## src/rtl/fft_stage_ctrl_if.sv

```systemverilog
// Control bundle between fft_stage_ctrl and the stage datapath: input handshake,
// delay-line/butterfly strobes, output framing and a state debug view.
interface fft_stage_ctrl_if #(
  parameter int TW_W = 4
);
  // Handshake: an input beat transfers on a cycle where valid_in and in_ready are
  // both 1; valid_in may be dropped at any time and in_ready does not wait for it.
  logic            valid_in;
  logic            in_ready;
  logic            sr_write;
  logic            sr_read;
  logic            bfly_en;
  logic [TW_W-1:0] tw_idx;
  logic            out_sel;
  logic            valid_out;
  logic            sop_out;
  logic            eop_out;
  logic            busy;
  logic            err_abort;
  logic [1:0]      dbg_state;

  modport master (
    input  valid_in,
    output in_ready, sr_write, sr_read, bfly_en, tw_idx, out_sel,
    output valid_out, sop_out, eop_out, busy, err_abort, dbg_state
  );

  modport slave (
    output valid_in,
    input  in_ready, sr_write, sr_read, bfly_en, tw_idx, out_sel,
    input  valid_out, sop_out, eop_out, busy, err_abort, dbg_state
  );
endinterface

```

## src/rtl/fft_stage_ctrl.sv

```systemverilog
// Sequencer for one radix-2 delay-feedback FFT stage (strobes, twiddle index, framing).
// Define FFT_STAGE_CTRL_ABORT_EN to abort a frame on an input gap; otherwise gaps stall.
module fft_stage_ctrl #(
  parameter int NUM      = 16,
  parameter int DATA     = 512,
  parameter int COUNT    = DATA / NUM,
  parameter int BFLY_LAT = 3
) (
  input logic              clk,
  input logic              rst,
  fft_stage_ctrl_if.master bus
);
  localparam int H  = COUNT / 2;
  localparam int CW = $clog2(COUNT);
  localparam int TW = $clog2(H);

  localparam logic [CW-1:0] CNT_ONE  = CW'(1);
  localparam logic [CW-1:0] CNT_H    = CW'(H);
  localparam logic [CW-1:0] CNT_HM1  = CW'(H - 1);
  localparam logic [CW-1:0] CNT_LAST = CW'(COUNT - 1);
  localparam logic [TW-1:0] DCNT_LAST = TW'(H - 1);

  typedef enum logic [1:0] {
    IDLE  = 2'd0,
    FILL  = 2'd1,
    CALC  = 2'd2,
    DRAIN = 2'd3
  } state_t;

  typedef struct packed {
    logic valid;
    logic sel;
    logic sop;
    logic eop;
  } pipe_t;

  state_t        state;
  logic [CW-1:0] cnt;
  logic [TW-1:0] dcnt;

  logic  in_ready;
  logic  accept;
  logic  bfly_en;
  logic  drain_rd;
  pipe_t entry;
  pipe_t pipe [BFLY_LAT];
  logic  pipe_any;

  assign in_ready = (state != DRAIN);
  assign accept   = bus.valid_in & in_ready;
  assign bfly_en  = (state == CALC) & bus.valid_in;
  assign drain_rd = (state == DRAIN);

  // Strobes are combinational so the datapath sees them in the beat's own cycle.
  assign bus.in_ready  = in_ready;
  assign bus.sr_write  = accept;
  assign bus.sr_read   = bfly_en | drain_rd;
  assign bus.bfly_en   = bfly_en;
  assign bus.tw_idx    = bfly_en ? cnt[TW-1:0] : '0;
  assign bus.dbg_state = state;

  always_ff @(posedge clk) begin
    if (rst) begin
      state <= IDLE;
      cnt   <= '0;
      dcnt  <= '0;
    end else begin
      case (state)
        IDLE: begin
          if (accept) begin
            cnt   <= CNT_ONE;
            state <= FILL;
          end
        end
        FILL: begin
          if (accept) begin
            cnt <= cnt + CNT_ONE;
            if (cnt == CNT_HM1) state <= CALC;
          end
`ifdef FFT_STAGE_CTRL_ABORT_EN
          else begin
            cnt   <= '0;
            state <= IDLE;
          end
`endif
        end
        CALC: begin
          if (accept) begin
            if (cnt == CNT_LAST) begin
              cnt   <= '0;
              dcnt  <= '0;
              state <= DRAIN;
            end else begin
              cnt <= cnt + CNT_ONE;
            end
          end
`ifdef FFT_STAGE_CTRL_ABORT_EN
          else begin
            cnt   <= '0;
            state <= IDLE;
          end
`endif
        end
        DRAIN: begin
          if (dcnt == DCNT_LAST) begin
            dcnt  <= '0;
            state <= IDLE;
          end else begin
            dcnt <= dcnt + TW'(1);
          end
        end
        default: state <= IDLE;
      endcase
    end
  end

`ifdef FFT_STAGE_CTRL_ABORT_EN
  logic err_q;

  always_ff @(posedge clk) begin
    if (rst) err_q <= 1'b0;
    else     err_q <= ((state == FILL) || (state == CALC)) & ~bus.valid_in;
  end

  assign bus.err_abort = err_q;
`else
  assign bus.err_abort = 1'b0;
`endif

  // Framing travels with the butterfly latency so it lines up with the datapath output.
  always_comb begin
    entry       = '0;
    entry.valid = bfly_en | drain_rd;
    entry.sel   = drain_rd;
    entry.sop   = bfly_en & (cnt == CNT_H);
    entry.eop   = drain_rd & (dcnt == DCNT_LAST);
  end

  always_ff @(posedge clk) begin
    if (rst) begin
      for (int i = 0; i < BFLY_LAT; i++) pipe[i] <= '0;
    end else begin
      pipe[0] <= entry;
      for (int i = 1; i < BFLY_LAT; i++) pipe[i] <= pipe[i-1];
    end
  end

  always_comb begin
    pipe_any = 1'b0;
    for (int i = 0; i < BFLY_LAT; i++) pipe_any = pipe_any | pipe[i].valid;
  end

  assign bus.valid_out = pipe[BFLY_LAT-1].valid;
  assign bus.out_sel   = pipe[BFLY_LAT-1].sel;
  assign bus.sop_out   = pipe[BFLY_LAT-1].sop;
  assign bus.eop_out   = pipe[BFLY_LAT-1].eop;
  assign bus.busy      = (state != IDLE) | pipe_any;
endmodule

```

## src/flat_wrapper.sv

```systemverilog
// flat-port wrapper written by rule: the top's interface ports become plain ports
module fft_stage_ctrl_flat 
#(
  parameter int NUM      = 16,
  parameter int DATA     = 512,
  parameter int COUNT    = DATA / NUM,
  parameter int BFLY_LAT = 3
)
  (clk, rst, bus_valid_in, bus_in_ready, bus_sr_write, bus_sr_read, bus_bfly_en, bus_tw_idx, bus_out_sel, bus_valid_out, bus_sop_out, bus_eop_out, bus_busy, bus_err_abort, bus_dbg_state);
  fft_stage_ctrl_if #(.TW_W(4)) bus_i ();
  input logic clk;
  input logic rst;
  input wire logic [$bits(bus_i.valid_in)-1:0] bus_valid_in;
  output wire logic [$bits(bus_i.in_ready)-1:0] bus_in_ready;
  output wire logic [$bits(bus_i.sr_write)-1:0] bus_sr_write;
  output wire logic [$bits(bus_i.sr_read)-1:0] bus_sr_read;
  output wire logic [$bits(bus_i.bfly_en)-1:0] bus_bfly_en;
  output wire logic [$bits(bus_i.tw_idx)-1:0] bus_tw_idx;
  output wire logic [$bits(bus_i.out_sel)-1:0] bus_out_sel;
  output wire logic [$bits(bus_i.valid_out)-1:0] bus_valid_out;
  output wire logic [$bits(bus_i.sop_out)-1:0] bus_sop_out;
  output wire logic [$bits(bus_i.eop_out)-1:0] bus_eop_out;
  output wire logic [$bits(bus_i.busy)-1:0] bus_busy;
  output wire logic [$bits(bus_i.err_abort)-1:0] bus_err_abort;
  output wire logic [$bits(bus_i.dbg_state)-1:0] bus_dbg_state;
  assign bus_i.valid_in = bus_valid_in;
  assign bus_in_ready = bus_i.in_ready;
  assign bus_sr_write = bus_i.sr_write;
  assign bus_sr_read = bus_i.sr_read;
  assign bus_bfly_en = bus_i.bfly_en;
  assign bus_tw_idx = bus_i.tw_idx;
  assign bus_out_sel = bus_i.out_sel;
  assign bus_valid_out = bus_i.valid_out;
  assign bus_sop_out = bus_i.sop_out;
  assign bus_eop_out = bus_i.eop_out;
  assign bus_busy = bus_i.busy;
  assign bus_err_abort = bus_i.err_abort;
  assign bus_dbg_state = bus_i.dbg_state;
  fft_stage_ctrl #(.NUM(NUM), .DATA(DATA), .COUNT(COUNT), .BFLY_LAT(BFLY_LAT)) u_core (.clk(clk), .rst(rst), .bus(bus_i));
endmodule
```

## config.mk

```make
export PLATFORM = asap7
export DESIGN_NAME = fft_stage_ctrl_flat
export DESIGN_NICKNAME = d
export VERILOG_FILES = /design/src/rtl/fft_stage_ctrl_if.sv /design/src/rtl/fft_stage_ctrl.sv /design/src/flat_wrapper.sv
export SDC_FILE = /design/constraint.sdc
export NUM_CORES = 1
export LEC_CHECK = 0
export BUFFER_PORTS_ARGS = -buffer_cell BUFx2_ASAP7_75t_R
export CAP_MARGIN = 10
export CORE_MARGIN = 2.5
export CORE_UTILIZATION = 43
export CORNER = TC
export CTS_CLUSTER_DIAMETER = 25
export CTS_CLUSTER_SIZE = 12
export DETAILED_ROUTE_END_ITERATION = 8
export RECOVER_POWER = 25
export SYNTH_ARGS = -nofsm -noshare
export SYNTH_HDL_FRONTEND = slang
export SYNTH_SLANG_ARGS = --single-unit
export TNS_END_PERCENT = 20
```

## constraint.sdc

```tcl
# times in ps, capacitances in fF
create_clock -name clk -period 600 [get_ports clk]
set_clock_uncertainty 10 [all_clocks]
set_input_delay 120 -clock clk [delete_from_list [all_inputs] [get_ports clk]]
set_output_delay 120 -clock clk [all_outputs]
set_load 5 [all_outputs]
```

**Word level (Yosys, flattened, before mapping)**

Memories as Yosys holds them, arrays and structs flattened.
Index checks and enable logic that the tools add are counted.

- Bits in writable memories: 12
- Input bits: 3
- Output and inout port bits: 16
- Memories kept: 1
- Flip-flop bits (word level): 11

Memory list:

| name | words | bits a word | read ports | clocked after Yosys merged registers in | wr ports | RTL line | source |
|---|---|---|---|---|---|---|---|
| u_core.pipe | 3 | 4 | 3 | 0 | 3 | fft_stage_ctrl.sv:46 | `pipe_t pipe [BFLY_LAT];` |

- Multiplexer cells: 23
- Equal/unequal tests: 14
- $add $sub $neg: 2
- Bitwise operators: 11
- Reduce and logical (&&, ||, !) cells: 7

Operators by type and width:

| cell | number |
|---|---|
| $mux 4 | 7 |
| $mux 5 | 4 |
| $pmux 5 s3 | 1 |
| $mux 2 | 6 |
| $ne 2x2->1 const B | 6 |
| $eq 5x5->1 const B | 2 |
| $pmux 2 s4 | 1 |
| $pmux 4 s2 | 1 |
| $or 1x1->1 | 7 |
| $reduce_and 6->1 | 1 |
| $add 5x1->5 const B | 1 |
| $eq 5x4->1 const B | 1 |
| $add 4x1->4 const B | 1 |
| $and 1x1->1 | 4 |
| $eq 2x2->1 const B | 2 |
| $eq 4x4->1 const B | 1 |
| $reduce_and 4->1 | 1 |
| $reduce_bool 2->1 | 2 |
| $mux 1 | 3 |
| $reduce_and 3->1 | 1 |
| $reduce_bool 3->1 | 1 |
| $eq 2x1->1 const B | 1 |
| $logic_not 2->1 | 1 |
| $ne 2x1->1 const B | 1 |

**Logic depth before layout (Yosys ltp)**

- Depth in word-level cells: 4
- Mapped depth: 5
- Mapped depth without buffers: 4

**Worst setup path before layout**

No wires, ideal clock.

- Kind: in2out
- From: input bus_valid_in
- To: output bus_tw_idx[0]
- Buffers on the path: 1
- Path slack: 224.7 ps
- Stages on the path: 5
- Arrival: 245.3 ps
- Cells stage by stage: BUFx2 -> NAND2x1 -> OR2x2 -> INVx2 -> AND2x2

- Longest elaborated chain between the ends: 2

RTL lines:

| what | RTL line | source |
|---|---|---|
| start, declared | flat_wrapper.sv:13 | `input wire logic [$bits(bus_i.valid_in)-1:0] bus_valid_in;` |
| $and 1x1->1 | fft_stage_ctrl.sv:51 | `assign bfly_en = (state == CALC) & bus.valid_in;` |
| net bus_bfly_en | flat_wrapper.sv:17 | `output wire logic [$bits(bus_i.bfly_en)-1:0] bus_bfly_en;` |
| $mux 4 | fft_stage_ctrl.sv:59 | `assign bus.tw_idx = bfly_en ? cnt[TW-1:0] : '0;` |
| end, declared | flat_wrapper.sv:18 | `output wire logic [$bits(bus_i.tw_idx)-1:0] bus_tw_idx;` |

The timed path passes the listed nets, and every way through them passes these cells.

**Worst setup path in the final report**

- From: register u_core.state[0], in the netlist u_core.bus.dbg_state[0]
- To: output bus_tw_idx[0]

- Longest elaborated chain between the ends: 3

RTL lines:

| what | RTL line | source |
|---|---|---|
| start, declared | fft_stage_ctrl.sv:37 | `state_t state;` |
| start signal, assigned | fft_stage_ctrl.sv:64 | `state <= IDLE;` |
| start signal, assigned | fft_stage_ctrl.sv:72 | `state <= FILL;` |
| start signal, assigned | fft_stage_ctrl.sv:78 | `if (cnt == CNT_HM1) state <= CALC;` |
| $eq 2x2->1 | fft_stage_ctrl.sv:51 |  |
| $and 1x1->1 | fft_stage_ctrl.sv:51 |  |
| $mux 4 | fft_stage_ctrl.sv:59 |  |

Every way passes these cells.

==> qor.csv <==
stage,metric,value,unit
outcome,status,"complete, no violations",
floorplan,io-pin-count,19,
pwr,p_per_area,4390,nW/µm²
hold_path,hold_path_class,flop to flop,
clock_tree,cts_buffers,3,
grt,grt_pass1_vias,940,
floorplan,die_w,11.1,µm
placement,dpl.hpwl,216,µm
grt,gr-usage-m3,0.0489,
sta,rsz0062_at_grt,false,
sta,relSlewSlack,0.650,
sta,hold_slack,37.8,ps
grt,grt_max_degree,14,
clock_tree,clk_latency,49,ps
yosys,ys_async_sr_fraction,0,
clock_tree,cts_tree,built,
yosys,synth_nets,120,
yosys,synth.ff_latch_count,23,
pwr,pwr-share-comb,0.073,
finish,fill_cells,174,
placement,place_inst,168,
grt,grt_util_m4,0.0153,
critical_path,path_class,flop to output port,
sta,fin_tns_setup,0,ps
yosys,syn_area,15.8,µm²
finish,syn2layout_area_growth,13.5,%
grt,grt_usage,0.0284,
grt,grt.busiest_layer,M2,
yosys,ys_seq_area_frac,0.425,
finish,postLayoutCoreUtil,0.527,
yosys,synthDominantCellAreaShare,0.425,
sta,post-route-period-util,0.674,
critical_path,worstPathArrival,275,ps
finish,num-nets-final,134,
clock_tree,cts_resized,0,
yosys,ys.flop_type,DFFHQNx1,
critical_path,start_kind,flop,
critical_path,path_max_fanout,10,
clock_tree,ctsHoldBuffers,0,
grt,grt_pass1_wl,451,µm
routing,antenna_left,0,
routing,vias_per_cell,6.02,
clock_tree,cts_setup_buffers,0,
yosys,synthMostInstantiatedCell,DFFHQNx1,
pwr,clkPwrFrac,0.333,
yosys,yosys_warnings,2,
pwr,switching_share,0.241,
clock_tree,path_clk_slew,39,ps
job,maxCapViolations,0,
yosys,ys_top_cells_by_area,"DFFHQNx1, NOR2x1, INVx1, OA211x2, OA21x2",
floorplan,die_h,11.1,µm
finish,seq_area,6.71,µm²
placement,portBuffers,17,
pwr,vdd_ir_drop_max,1060,µV
finish,multi_input_comb_area,7.33,µm²
placement,post-place-ws,212,ps
routing,routed-via-count,1036,
clock_tree,cts.sinks,23,
sta,setup_viol,0,
pwr,power.internal,59.6,µW
pwr,leakagePower,0.0151,µW
sta,hold_violations,0,
placement,place_congestion,0.475,
routing,wl_per_cell,1.65,µm
sta,drv_slew,0,
sta,period_needed,405,ps
yosys,yosysTopAreaCell,DFFHQNx1,
routing,drc,0,
grt,m2_usage,0.0644,
floorplan,dieArea,122,µm²
clock_tree,cts_buffer_depth,2,
sta,tightest_slew,112,ps
critical_path,endpoint_kind,output port,
sta,timing.final.ws_setup,195,ps
clock_tree,root_buffer,BUFx2,
yosys,yosys-top-cells-count,"DFFHQNx1, INVx1, NOR2x1",
yosys,synth_cell_types,33,
routing,drt_iter0_drc,33,
sta,fmax,2.47,GHz
routing,totalWireLength,283,µm
floorplan,initial_utilization,0.464,
pwr,pwr-share-seq,0.594,
yosys,syn_avg_cell_area,0.135,µm²
finish,post_route_cells_drive_above_1_share,0.392,
routing,first_pass_iters,2,
floorplan,fp-row-count,21,
finish,diodes,0,
critical_path,worst_ep_required_time,470,ps
pwr,p_sw,18.9,µW
clock_tree,htreeDepth,1,
grt,grt-ovfl-total,0,
yosys,syn_inst,117,
finish,fin_cells,172,
floorplan,core,34.0,µm²
path summary, 6_finish.rpt:
kind	from	to	slack, ps	cells past startpoint
worst max-delay path	u_core.bus.dbg_state[0]	bus_tw_idx[0]	195	5
worst min-delay path	u_core.pipe[0][2]	u_core.pipe[0][6]	38	1
worst max register to register	u_core.bus.dbg_state[0]	u_core.dcnt[2]	338	4
worst min register to register	u_core.pipe[0][2]	u_core.pipe[0][6]	38	1
critical path: stages (launching register included):
cell and delay [ps]:
DFFHQNx1 100, NAND2x1 29, OR2x2 32, INVx2 15, AND2x2 22, BUFx2 26
through the flow:
step	total power (µW)	instance area, µm²
floorplan	54.4	15.8
global placement	54.4	17.5
detailed placement	54.5	17.5
CTS	78.7	17.9
global route	80.2	17.9
finish	78.5	17.9
cells in the final DEF (no fill, tap or decap), drive strengths merged:
cell type | synthesis | final
OA221 | 2 | 2
NOR3 | 1 | 1
AND5 | 3 | 3
OA211 | 5 | 5
BUF | 8 | 21
AOI21 | 1 | 1
TIELO | 1 | 1
DFFHQN | 23 | 23
NOR2 | 14 | 14
AND4 | 3 | 3
OAI21 | 2 | 2
OR4 | 2 | 2
MAJ | 4 | 4
AND3 | 2 | 2
XNOR2 | 1 | 1
OA31 | 1 | 1
AND2 | 4 | 4
AO21 | 1 | 1
INV | 20 | 20
OA21 | 5 | 5
AO221 | 1 | 1
OR2 | 2 | 2
OR3 | 5 | 5
AOI221 | 2 | 2
OR5 | 2 | 2
NAND2 | 2 | 2
area by class of cell:
class                           count  area share
Multi-Input combinational cell     65       0.410
Tie cell                            1     0.00244
Inverter                           20      0.0521
Tap cell                           42      0.0684
Sequential cell                    23       0.375
Clock buffer                        4      0.0236
Timing Repair Buffer               17      0.0692
cell families after synthesis:
logic type                 count (synthesis)  synth area share
other                                      1           0.00277
xor gates and xnor gates                   1            0.0102
and+or+nand+nor                           40             0.245
AOI/OAI and AO/OA                         20             0.176
buffers and inverters                     28             0.107
adders and majority gates                  4            0.0342
DFF                                       23             0.425
power groups by stage:
stage | Sequential, µW | Clock, µW | Combinational, µW
final | 46.6 | 26.1 | 5.76
after global routing | 46.7 | 27.5 | 6.03
after global placement | 48.7 | 0 | 5.74
after CTS | 46.6 | 26.2 | 5.79
after floorplan | 47.6 | 0 | 6.78
after detailed placement | 48.7 | 0 | 5.77
state kept, by name, indices dropped and copies added, names as in the netlist:
signal                count
u_core.pipe              12
u_core.bus.dbg_state      2
u_core.dcnt               4
u_core.cnt                5
layer usage:
metal	up-vias	wire length [µm]
M3	52	125
M7	-	0
M6	0	0
M4	14	28
M1	419	-
M5	0	10
M2	551	118
No activity file was read; power rests on OpenSTA's default activity.
